**config.mk**
```make
export PLATFORM = ihp-sg13g2
export DESIGN_NAME = branch_prog_ctr_flat
export DESIGN_NICKNAME = d
export VERILOG_FILES = /design/src/rtl/branch_prog_ctr_pkg.sv /design/src/rtl/branch_prog_ctr_if.sv /design/src/rtl/branch_prog_ctr_ret_stack.sv /design/src/rtl/branch_prog_ctr.sv /design/src/flat_wrapper.sv
export SDC_FILE = /design/constraint.sdc
export NUM_CORES = 1
export LEC_CHECK = 0
export BUFFER_PORTS_ARGS = -buffer_cell sg13g2_buf_2
export CAP_MARGIN = 20
export CORE_MARGIN = 22
export CORE_UTILIZATION = 27
export CTS_BUF_LIST = sg13g2_buf_8
export CTS_CLUSTER_DIAMETER = 100
export CTS_CLUSTER_SIZE = 5
export DETAILED_ROUTE_END_ITERATION = 10
export GPL_TIMING_DRIVEN = 0
export SLEW_MARGIN = 10
export SYNTH_ARGS = -nofsm -noshare
export SYNTH_HDL_FRONTEND = slang
export SYNTH_SLANG_ARGS = --single-unit
```
**constraint.sdc**
```tcl
create_clock -name i_clk -period 3.5 [get_ports i_clk]
set_input_delay 0.35 -clock i_clk [delete_from_list [all_inputs] [get_ports i_clk]]
set_output_delay 0.35 -clock i_clk [all_outputs]
set_load 0.03 [all_outputs]
```
**src/rtl/branch_prog_ctr_pkg.sv**
```systemverilog
// Shared types for the branch program counter: branch-op encodings and FSM states.
package prog_ctr_pkg;

  localparam int unsigned BROP_W = 3;

  typedef enum logic [BROP_W-1:0] {
    BROP_NONE    = 3'd0,
    BROP_JMP_ABS = 3'd1,
    BROP_JMP_REL = 3'd2,
    BROP_BR_ABS  = 3'd3,
    BROP_BR_REL  = 3'd4,
    BROP_CALL    = 3'd5,
    BROP_RET     = 3'd6,
    BROP_HALT    = 3'd7
  } brop_t;

  typedef enum logic {
    S_RUN  = 1'b0,
    S_HALT = 1'b1
  } state_t;

endpackage

```
**src/rtl/branch_prog_ctr_if.sv**
```systemverilog
// Control/status bundle between the sequencer front end and the program counter.
interface branch_prog_ctr_if
  import prog_ctr_pkg::*;
#(
  parameter int unsigned L  = 10,
  parameter int unsigned OW = 8,
  parameter int unsigned D  = 4
) ();

  localparam int unsigned DW = $clog2(D + 1);

  logic          i_start;
  logic          i_stall;
  brop_t         i_brop;
  logic          i_cond;
  logic [L-1:0]  i_target;
  logic [OW-1:0] i_offset;
  logic [L-1:0]  o_prog_ctr;
  logic          o_halted;
  logic [DW-1:0] o_stk_depth;
  logic          o_stk_err;

  modport master (
    output i_start, i_stall, i_brop, i_cond, i_target, i_offset,
    input  o_prog_ctr, o_halted, o_stk_depth, o_stk_err
  );

  modport slave (
    input  i_start, i_stall, i_brop, i_cond, i_target, i_offset,
    output o_prog_ctr, o_halted, o_stk_depth, o_stk_err
  );

endinterface

```
**src/rtl/branch_prog_ctr_ret_stack.sv**
```systemverilog
// LIFO of return addresses; callers only push when not full and pop when not empty.
module ret_stack #(
  parameter int unsigned L = 10,
  parameter int unsigned D = 4
) (
  input  logic                     i_clk,
  input  logic                     i_reset,
  input  logic                     i_push,
  input  logic                     i_pop,
  input  logic [L-1:0]             i_data,
  output logic [L-1:0]             o_top,
  output logic [$clog2(D+1)-1:0]   o_depth,
  output logic                     o_full,
  output logic                     o_empty
);

  localparam int unsigned DW = $clog2(D + 1);
  localparam int unsigned IW = (D > 1) ? $clog2(D) : 1;
  localparam int unsigned NE = 1 << IW;

  logic [L-1:0]  r_mem [NE];
  logic [DW-1:0] r_depth;
  logic [IW-1:0] w_wr_idx;
  logic [IW-1:0] w_rd_idx;
  logic          w_do_push;
  logic          w_do_pop;

  assign w_wr_idx  = IW'(r_depth);
  assign w_rd_idx  = IW'(r_depth - DW'(1));
  assign o_full    = (r_depth == DW'(D));
  assign o_empty   = (r_depth == '0);
  assign w_do_push = i_push && !o_full;
  assign w_do_pop  = i_pop && !o_empty;
  assign o_top     = r_mem[w_rd_idx];
  assign o_depth   = r_depth;

  // Entry storage carries no reset; the depth count alone defines validity.
  always_ff @(posedge i_clk) begin
    if (w_do_push) begin
      r_mem[w_wr_idx] <= i_data;
    end
  end

  always_ff @(posedge i_clk) begin
    if (i_reset) begin
      r_depth <= '0;
    end else if (w_do_push) begin
      r_depth <= r_depth + DW'(1);
    end else if (w_do_pop) begin
      r_depth <= r_depth - DW'(1);
    end
  end

endmodule

```
**src/rtl/branch_prog_ctr.sv**
```systemverilog
// Program counter with absolute/relative jumps, conditional branches, call/return stack and halt.
module branch_prog_ctr
  import prog_ctr_pkg::*;
#(
  parameter int unsigned L  = 10,
  parameter int unsigned OW = 8,
  parameter int unsigned D  = 4
) (
  input  logic               i_clk,
  input  logic               i_reset,
  branch_prog_ctr_if.slave   bus
);

  localparam int unsigned DW = $clog2(D + 1);

  state_t        r_state;
  state_t        w_state_nxt;
  logic [L-1:0]  r_pc;
  logic [L-1:0]  w_pc_nxt;
  logic [L-1:0]  w_pc_inc;
  logic [L-1:0]  w_pc_rel;
  logic [L-1:0]  w_stk_top;
  logic          r_stk_err;
  logic          w_err_nxt;
  logic          w_push;
  logic          w_pop;
  logic          w_full;
  logic          w_empty;
  logic [DW-1:0] w_depth;
  logic          w_frozen;

  assign w_pc_inc = r_pc + L'(1);
  assign w_pc_rel = r_pc + L'($signed(bus.i_offset));
  assign w_frozen = bus.i_start || bus.i_stall;

  ret_stack #(.L(L), .D(D)) u_ret_stack (
    .i_clk   (i_clk),
    .i_reset (i_reset),
    .i_push  (w_push),
    .i_pop   (w_pop),
    .i_data  (w_pc_inc),
    .o_top   (w_stk_top),
    .o_depth (w_depth),
    .o_full  (w_full),
    .o_empty (w_empty)
  );

  always_ff @(posedge i_clk) begin
    if (i_reset) begin
      r_state <= S_RUN;
    end else begin
      r_state <= w_state_nxt;
    end
  end

  // Next-state / next-PC decode; hold requests and S_HALT suppress every update.
  always_comb begin
    w_state_nxt = r_state;
    w_pc_nxt    = r_pc;
    w_err_nxt   = r_stk_err;
    w_push      = 1'b0;
    w_pop       = 1'b0;
    if (!w_frozen && (r_state == S_RUN)) begin
      w_pc_nxt = w_pc_inc;
      case (bus.i_brop)
        BROP_JMP_ABS: w_pc_nxt = bus.i_target;
        BROP_JMP_REL: w_pc_nxt = w_pc_rel;
        BROP_BR_ABS:  if (bus.i_cond) w_pc_nxt = bus.i_target;
        BROP_BR_REL:  if (bus.i_cond) w_pc_nxt = w_pc_rel;
        BROP_CALL: begin
          if (w_full) begin
            w_err_nxt = 1'b1;
          end else begin
            w_push   = 1'b1;
            w_pc_nxt = bus.i_target;
          end
        end
        BROP_RET: begin
          if (w_empty) begin
            w_err_nxt = 1'b1;
          end else begin
            w_pop    = 1'b1;
            w_pc_nxt = w_stk_top;
          end
        end
        BROP_HALT: begin
          w_pc_nxt    = r_pc;
          w_state_nxt = S_HALT;
        end
        default: w_pc_nxt = w_pc_inc;
      endcase
    end
  end

  always_ff @(posedge i_clk) begin
    if (i_reset) begin
      r_pc      <= '0;
      r_stk_err <= 1'b0;
    end else begin
      r_pc      <= w_pc_nxt;
      r_stk_err <= w_err_nxt;
    end
  end

  assign bus.o_prog_ctr  = r_pc;
  assign bus.o_halted    = (r_state == S_HALT);
  assign bus.o_stk_depth = w_depth;
  assign bus.o_stk_err   = r_stk_err;

endmodule

```
**src/flat_wrapper.sv**
```systemverilog
// flat-port wrapper written by rule: the top's interface ports become plain ports
module branch_prog_ctr_flat import prog_ctr_pkg::*;
#(
  parameter int unsigned L  = 10,
  parameter int unsigned OW = 8,
  parameter int unsigned D  = 4
)
  (i_clk, i_reset, bus_i_start, bus_i_stall, bus_i_brop, bus_i_cond, bus_i_target, bus_i_offset, bus_o_prog_ctr, bus_o_halted, bus_o_stk_depth, bus_o_stk_err);
  branch_prog_ctr_if #(.L(L), .OW(OW), .D(D)) bus_i ();
  input  logic i_clk;
  input  logic i_reset;
  input wire logic [$bits(bus_i.i_start)-1:0] bus_i_start;
  input wire logic [$bits(bus_i.i_stall)-1:0] bus_i_stall;
  input wire logic [$bits(bus_i.i_brop)-1:0] bus_i_brop;
  input wire logic [$bits(bus_i.i_cond)-1:0] bus_i_cond;
  input wire logic [$bits(bus_i.i_target)-1:0] bus_i_target;
  input wire logic [$bits(bus_i.i_offset)-1:0] bus_i_offset;
  output wire logic [$bits(bus_i.o_prog_ctr)-1:0] bus_o_prog_ctr;
  output wire logic [$bits(bus_i.o_halted)-1:0] bus_o_halted;
  output wire logic [$bits(bus_i.o_stk_depth)-1:0] bus_o_stk_depth;
  output wire logic [$bits(bus_i.o_stk_err)-1:0] bus_o_stk_err;
  assign bus_i.i_start = bus_i_start;
  assign bus_i.i_stall = bus_i_stall;
  assign bus_i.i_brop = bus_i_brop;
  assign bus_i.i_cond = bus_i_cond;
  assign bus_i.i_target = bus_i_target;
  assign bus_i.i_offset = bus_i_offset;
  assign bus_o_prog_ctr = bus_i.o_prog_ctr;
  assign bus_o_halted = bus_i.o_halted;
  assign bus_o_stk_depth = bus_i.o_stk_depth;
  assign bus_o_stk_err = bus_i.o_stk_err;
  branch_prog_ctr #(.L(L), .OW(OW), .D(D)) u_core (.i_clk(i_clk), .i_reset(i_reset), .bus(bus_i));
endmodule
```
**ihp-sg13g2_excerpts/config.mk**
```make
# Some lines of ihp-sg13g2/config.mk
# The design's config.mk overrides what is set with ?=.
export DONT_USE_CELLS += \
sg13g2_lgcp_1 \
sg13g2_sighold \
sg13g2_slgcp_1 \
sg13g2_dfrbp_2
export MIN_ROUTING_LAYER    ?= Metal2
export MAX_ROUTING_LAYER    ?= Metal5
```
**ihp-sg13g2_excerpts/tech.lef**
```lef
# Some lines of ihp-sg13g2/lef/sg13g2_tech.lef
LAYER Metal2
  TYPE ROUTING ;
  DIRECTION VERTICAL ;
  PITCH 0.48 ;
  WIDTH 0.20 ;
END Metal2
LAYER Metal3
  TYPE ROUTING ;
  DIRECTION HORIZONTAL ;
  PITCH 0.42 ;
  WIDTH 0.20 ;
END Metal3
LAYER Metal4
  TYPE ROUTING ;
  DIRECTION VERTICAL ;
  PITCH 0.48 ;
  WIDTH 0.20 ;
END Metal4
LAYER Metal5
  TYPE ROUTING ;
  DIRECTION HORIZONTAL ;
  PITCH 0.42 ;
  WIDTH 0.20 ;
END Metal5
# Some lines of ihp-sg13g2/lef/sg13g2_stdcell.lef
SITE CoreSite
  CLASS CORE ;
  SIZE 0.48 BY 3.78 ;
END CoreSite
```
**ihp-sg13g2_excerpts/setRC.tcl**
```tcl
# Some lines of ihp-sg13g2/setRC.tcl
# kohm/um and pF/um, for estimates until the routed wires are extracted.
set_layer_rc -layer Metal2 -resistance 2.53519E-03 -capacitance 1.69121E-04
set_layer_rc -layer Metal3 -resistance 1.54329E-03 -capacitance 1.82832E-04
set_layer_rc -layer Metal4 -resistance 6.31424E-04 -capacitance 1.66454E-04
set_layer_rc -layer Metal5 -resistance 6.84051E-04 -capacitance 8.57431E-05
set_wire_rc -signal -resistance 2.07259E-03 -capacitance 1.73072E-04
set_wire_rc -clock -resistance 2.48603E-03 -capacitance 1.44812E-04
```
**ihp-sg13g2_excerpts/cells.lib**
```liberty
/* Excerpt of the cell library that the flow read, with its values unchanged. Cells: for some kinds
   of gate, the type with the most total area after synthesis. Some cells of the worst setup path
   after synthesis are included. Delay tables are given for some arcs of that path, cut to the rows
   and columns near its slews and loads. Where several tables fit an arc's edges, the slowest sets
   its delay; tables that set no delay on this path are left out. Everything else is left out. */
/* ihp-sg13g2/lib/sg13g2_stdcell_typ_1p20V_25C.lib */
library (sg13g2_stdcell_typ_1p20V_25C) {
  delay_model : table_lookup;
  capacitive_load_unit (1,pf);
  leakage_power_unit : "1pW";
  time_unit : "1ns";
  voltage_unit : "1V";
  nom_temperature : 25;
  nom_voltage : 1.2;
  operating_conditions (sg13g2_stdcell_typ_1p20V_25C) {
    process : 1;
    temperature : 25;
    voltage : 1.2;
  }
  lu_table_template (TIMING_DELAY_7x7ds1) {
    variable_1 : input_net_transition;
    variable_2 : total_output_net_capacitance;
  }
  cell (sg13g2_a22oi_1) {
    area : 10.8486;
    pin (Y) {
      direction : "output";
      function : "!((A1*A2)+(B1*B2))";
      timing () {
        related_pin : "A1";
        timing_sense : negative_unate;
        timing_type : combinational;
        when : "(A2 * B1)";
        cell_fall (TIMING_DELAY_7x7ds1) {
          index_1 ("0.0186, 0.0966, 0.174");
          index_2 ("0.001, 0.0234");
          values ( \
            "0.0444888, 0.13967", \
            "0.0760862, 0.181709", \
            "0.0964667, 0.219119" \
          );
        }
      }
    }
    pin (A1) {
      direction : "input";
      capacitance : 0.00310361;
    }
    pin (A2) {
      direction : "input";
      capacitance : 0.00309569;
    }
    pin (B1) {
      direction : "input";
      capacitance : 0.00303787;
    }
    pin (B2) {
      direction : "input";
      capacitance : 0.00301539;
    }
  }
  cell (sg13g2_dfrbpq_1) {
    area : 48.9888;
    cell_leakage_power : 510.516;
    pin (Q) {
      direction : "output";
      function : "IQ";
      timing () {
        related_pin : "CLK";
        timing_sense : non_unate;
        timing_type : rising_edge;
        cell_rise (TIMING_DELAY_7x7ds1) {
          index_1 ("0.0186, 0.0966");
          index_2 ("0.001, 0.0234, 0.039");
          values ( \
            "0.156312, 0.221556, 0.264872", \
            "0.193883, 0.259702, 0.303134" \
          );
        }
      }
    }
    pin (CLK) {
      direction : "input";
      capacitance : 0.00276968;
    }
    pin (D) {
      direction : "input";
      capacitance : 0.00141962;
    }
    pin (RESET_B) {
      direction : "input";
      capacitance : 0.00508666;
    }
    ff (IQ,IQN) {
      clear : "RESET_B'";
      clocked_on : "CLK";
      next_state : "D";
    }
  }
  cell (sg13g2_mux2_1) {
    area : 18.144;
    pin (X) {
      direction : "output";
      function : "(!S*A0)+(S*A1)";
      timing () {
        related_pin : "S";
        timing_sense : negative_unate;
        timing_type : combinational;
        when : "(A0 * !A1)";
        cell_fall (TIMING_DELAY_7x7ds1) {
          index_1 ("0.0966, 0.174, 0.3294, 0.6408");
          index_2 ("0.001, 0.0234, 0.039");
          values ( \
            "0.171992, 0.237997, 0.274246", \
            "0.193266, 0.259153, 0.295551", \
            "0.223782, 0.289763, 0.326061", \
            "0.268417, 0.334422, 0.370815" \
          );
        }
      }
    }
    pin (A0) {
      direction : "input";
      capacitance : 0.00278055;
    }
    pin (A1) {
      direction : "input";
      capacitance : 0.00288461;
    }
    pin (S) {
      direction : "input";
      capacitance : 0.00505031;
    }
  }
  cell (sg13g2_mux4_1) {
    area : 38.1024;
    cell_leakage_power : 464.975;
    pin (X) {
      direction : "output";
      function : "(A0*(!S0*!S1))+(A1*(S0*!S1))+(A2*(!S0*S1))+(A3*(S0*S1))";
    }
    pin (A0) {
      direction : "input";
      capacitance : 0.0027824;
    }
    pin (A1) {
      direction : "input";
      capacitance : 0.00275974;
    }
    pin (A2) {
      direction : "input";
      capacitance : 0.00278105;
    }
    pin (A3) {
      direction : "input";
      capacitance : 0.00284281;
    }
    pin (S0) {
      direction : "input";
      capacitance : 0.00824878;
    }
    pin (S1) {
      direction : "input";
      capacitance : 0.00501805;
    }
  }
  cell (sg13g2_nor2_1) {
    area : 7.2576;
    pin (Y) {
      direction : "output";
      function : "!(A+B)";
      timing () {
        related_pin : "A";
        timing_sense : negative_unate;
        timing_type : combinational;
        cell_fall (TIMING_DELAY_7x7ds1) {
          index_1 ("0.0966, 0.174, 0.3294");
          index_2 ("0.001, 0.0234, 0.039");
          values ( \
            "0.0514367, 0.123247, 0.160424", \
            "0.0665129, 0.158645, 0.202051", \
            "0.0866908, 0.21205, 0.267323" \
          );
        }
      }
    }
    pin (A) {
      direction : "input";
      capacitance : 0.00304068;
    }
    pin (B) {
      direction : "input";
      capacitance : 0.00291906;
    }
  }
  cell (sg13g2_o21ai_1) {
    area : 9.072;
    cell_leakage_power : 126.64;
    pin (Y) {
      direction : "output";
      function : "!((A1+A2)*B1)";
    }
    pin (A1) {
      direction : "input";
      capacitance : 0.00337155;
    }
    pin (A2) {
      direction : "input";
      capacitance : 0.0033406;
    }
    pin (B1) {
      direction : "input";
      capacitance : 0.00320963;
    }
  }
}
```
# --- Cells and area after synthesis, for the excerpt's cell types ---
synth_cell_usage:
  columns: ["cell_type", "count", "area_um2"]
  rows:
  - ["dfrbpq_1", 55, 2694.4]
  - ["mux4_1", 10, 381.0]
  - ["o21ai_1", 39, 353.8]
  - ["nor2_1", 43, 312.1]
  - ["mux2_1", 7, 127.0]
  - ["a22oi_1", 10, 108.5]
  - ["types not in the excerpt (24)", 206, 1979.5]
  - ["total", 370, 5956.3]

# --- Worst setup path after synthesis, arc by arc ---
# No wires, ideal clock.
synth_path_start:
  kind: "register to register"
  launch_clock_arrival_ns: 0.0000
synth_arcs:
  columns: ["cell_type", "pins", "edges", "in_slew_ns", "load_pF", "cell_delay_ns", "out_arrival_ns"]
  rows:
  - ["dfrbpq_1", "CLK to Q", "rise to rise", 0.0000, 0.0387, 0.2549, 0.2549]
  - ["buf_8", "A to X", "rise to rise", 0.1644, 0.0323, 0.1280, 0.3829]
  - ["a22oi_1", "A1 to Y", "rise to fall", 0.0360, 0.0146, 0.1106, 0.4935]
  - ["nor4_2", "B to Y", "fall to rise", 0.1291, 0.0099, 0.1930, 0.6865]
  - ["nor2_1", "A to Y", "rise to fall", 0.1496, 0.0058, 0.0801, 0.7666]
  - ["a221oi_1", "B2 to Y", "fall to rise", 0.0530, 0.0204, 0.2936, 1.0602]
  - ["mux2_1", "S to X", "rise to fall", 0.3196, 0.0050, 0.2336, 1.2939]
  - ["mux2_1", "S to X", "fall to rise", 0.0416, 0.0058, 0.1401, 1.4339]
  - ["a21oi_2", "A1 to Y", "rise to fall", 0.0430, 0.0014, 0.0457, 1.4796]
synth_path_end:
  arrival_ns: 1.4796
  required_ns: 3.3756
  setup_slack_ns: 1.8960

==> impl_metrics.json <==
{
  "status": "finished, final reports clean",
  "drcViolationCount": 0,
  "drv_fanout": 0,
  "synth_comb_area_leader": "simple AND/OR/NAND/NOR gates",
  "drt_iter0_markers": 154,
  "fp.dieW_um": 193,
  "synthMuxAreaShare_pct": 8.53,
  "maxCapViolCount": 0,
  "fin_crit_sh_pct": 64.8,
  "cts.path.max_buffers": 2,
  "grt_pass1_vias": 3011,
  "p_leak_nw": 949,
  "critPathCaptureType": "register",
  "fin_setup_tns_ns": 0,
  "whs_ns": 0.289,
  "drive_above_1_share_pct": 11.8,
  "wl_per_cell_um": 26.8,
  "routed-via-count": 2989,
  "path_max_fanout": 8,
  "die_area_um2": 37100,
  "grt.overflow.total": 0,
  "die_h_um": 193,
  "post_cts_resized": 0,
  "power.density_nw_per_um2": 203,
  "worst_slew_pin_slew_ns": 0.456,
  "antenna_found_initial": 0,
  "fin_area_um2": 7060,
  "holdCritPathClass": "register to register",
  "cts_hold_buf": 0,
  "cts.sinks": 55,
  "area_growth_pct": 18.6,
  "final_nets": 520,
  "antennaDiodeCount": 0,
  "netlist_area_um2": 5960,
  "synth_warnings": 1,
  "grt_first_pass_wirelength_um": 20400,
  "htree_levels": 3,
  "rsz0062_at_grt": "false",
  "dp_hpwl_um": 10500,
  "initial_core_util_pct": 27.2,
  "io_pins": 41,
  "cts_tree": "built",
  "syn_inst": 370,
  "gp_congestion": 0.470,
  "postCtsSetupBuffers": 0,
  "io_buffers": 38,
  "path_clk_slew_ns": 0.03,
  "grt_max_degree": 9,
  "drtAntennaViolNets": 0,
  "yosys.area_share.simple_pct": 19.0,
  "synth-seq-cells": 55,
  "yosysUniqueCellTypes": 30,
  "syn_avg_cell_area_um2": 16.1,
  "fmax_mhz": 441,
  "ys_seq_area_share_pct": 45.2,
  "finalSetupViolCount": 0,
  "hold_viol": 0,
  "crit_start": "u_core.u_ret_stack.o_depth[0]$_SDFFE_PP0P_",
  "peakVddDrop_mv": 2.20,
  "fillers": 1462,
  "cp-start-kind": "register",
  "avgViaCountPerCell": 6.06,
  "rr_startpoint": "u_core.u_ret_stack.o_depth[0]$_SDFFE_PP0P_",
  "firstDrtPassIters": 4,
  "clock_skew_ns": 0.00335,
  "core_area_um2": 21900,
  "arrival_ns": 2.32,
  "dpl_cell_area_um2": 6850,
  "multiInputGateArea_um2": 2940,
  "wirelength_um": 13200,
  "synth_xor_area_share_pct": 6.58,
  "postLayoutCoreUtil_pct": 32.3,
  "regArea_um2": 2690,
  "cts_inserted_buffers": 9,
  "n_tap_cell": 0,
  "clk_latency_ns": 0.18,
  "hp-start": "u_core.u_ret_stack.r_mem[0][7]$_DFFE_PP_",
  "grt_usage_pct": 4.91,
  "period_minus_slack_ns": 2.27,
  "p_total_mw": 1.43,
  "synth_compound_area_share_pct": 15.2,
  "num_rows": 39,
  "required_ns": 3.55,
  "path_class": "register to register",
  "maxSlewViolCount": 0,
  "cts_root_buf": "buf_8",
  "timing.slew.headroom_pct": 81.8
}
cell usage in the layout (no fill, tap or decap):
cell type,synthesis,final
buf_1,17,38
nor2_1,43,43
nor2b_1,9,9
nand2_1,45,45
xnor2_1,19,19
and4_1,1,1
buf_8,2,11
a22oi_1,10,10
and3_1,1,1
tiehi,1,55
a21oi_1,28,28
nor3_1,7,7
nand3b_1,1,1
nand2b_1,3,3
mux2_1,7,7
xor2_1,8,8
a21o_1,1,1
and2_1,8,8
a221oi_1,11,11
nand4_1,3,3
buf_2,5,43
or3_1,1,1
o21ai_1,39,39
dfrbpq_1,55,55
nor4_2,2,2
nor2_2,1,1
mux4_1,10,10
a21oi_2,1,1
nand3_1,12,12
inv_1,19,20
metrics by stage:
| stage | worst slack, ns | instances |
|---|---|---|
| floorplan | 1.90 | 424 |
| global placement | 1.64 | 462 |
| detailed placement | 1.24 | 483 |
| CTS | 1.23 | 493 |
| global route | 1.06 | 493 |
| finish | 1.23 | 493 |
synthesized netlist by cell type, drive strengths merged:
cell type,n,area (um^2)
a21o,1,12.7
mux2,7,127
nand3,12,109
and4,1,14.5
nand2b,3,27.2
nand3b,1,12.7
dfrbpq,55,2690
mux4,10,381
a21oi,29,269
a22oi,10,108
and3,1,12.7
tiehi,1,7.26
xnor2,19,276
and2,8,72.6
buf,24,216
xor2,8,116
nor3,7,63.5
nand2,45,327
a221oi,11,160
nor4,2,43.5
inv,19,103
nor2,44,323
o21ai,39,354
or3,1,12.7
nor2b,9,81.6
nand4,3,32.7
routing by layer:
layer | wire length [um] | track usage [%] | share of wire, % | vias up
Metal1 | - | - | - | 1529
Metal4 | 390 | 0.0735 | 2.9 | 0
Metal3 | 5270 | 6.86 | 40 | 69
Metal2 | 7560 | 13.5 | 57 | 1391
Metal5 | 0 | 0 | 0 | -
area by class of cell:
type,instances,share of cell area (%)
multi-input combinational,271,41.6
buffer,24,3.06
clock inverter,1,0.0771
sequential,55,38.1
tie,55,5.65
clock buffer,9,3.01
timing repair buffer,59,7.04
inverter,19,1.46
registers in the layout (all words and copies together) (netlist names):
| name | flops |
|---|---|
| u_core.u_ret_stack.r_mem | 40 |
| u_core.bus.o_prog_ctr | 10 |
| u_core.bus.o_halted | 1 |
| u_core.bus.o_stk_err | 1 |
| u_core.u_ret_stack.o_depth | 3 |
logic make-up after synthesis:
| family | after synthesis |
|---|---|
| AO/OA/AOI/OAI | 90 |
| XOR/XNOR | 27 |
| buffers and inverters | 43 |
| other | 1 |
| multiplexers | 17 |
| flip-flops | 55 |
| AND/OR/NAND/NOR | 137 |
final timing paths:
kind | to | slack (ns) | cells after the start
worst max-delay path | u_core.u_ret_stack.r_mem[1][9]$_DFFE_PP_ | 1.23 | 12
worst min-delay path | u_core.u_ret_stack.r_mem[0][7]$_DFFE_PP_ | 0.29 | 2
worst max register to register | u_core.u_ret_stack.r_mem[1][9]$_DFFE_PP_ | 1.23 | 12
worst min register to register | u_core.u_ret_stack.r_mem[0][7]$_DFFE_PP_ | 0.29 | 2
critical path: stages (launching register included):
cell      delay [ns]
dfrbpq_1        0.18
buf_2           0.11
buf_1           0.28
nor2_1          0.19
and2_1          0.14
nor4_2          0.25
nand2_1         0.14
nor2_2          0.13
buf_1           0.25
buf_8           0.14
buf_1           0.19
nor2_1          0.07
a21oi_1         0.07
power by group:
part	total (mW)	switching (mW)	internal, mW
registers	0.922	0.0163	0.906
logic	0.166	0.0988	0.0671
clock network	0.345	0.154	0.190
(Power assumes the default switching activity.)
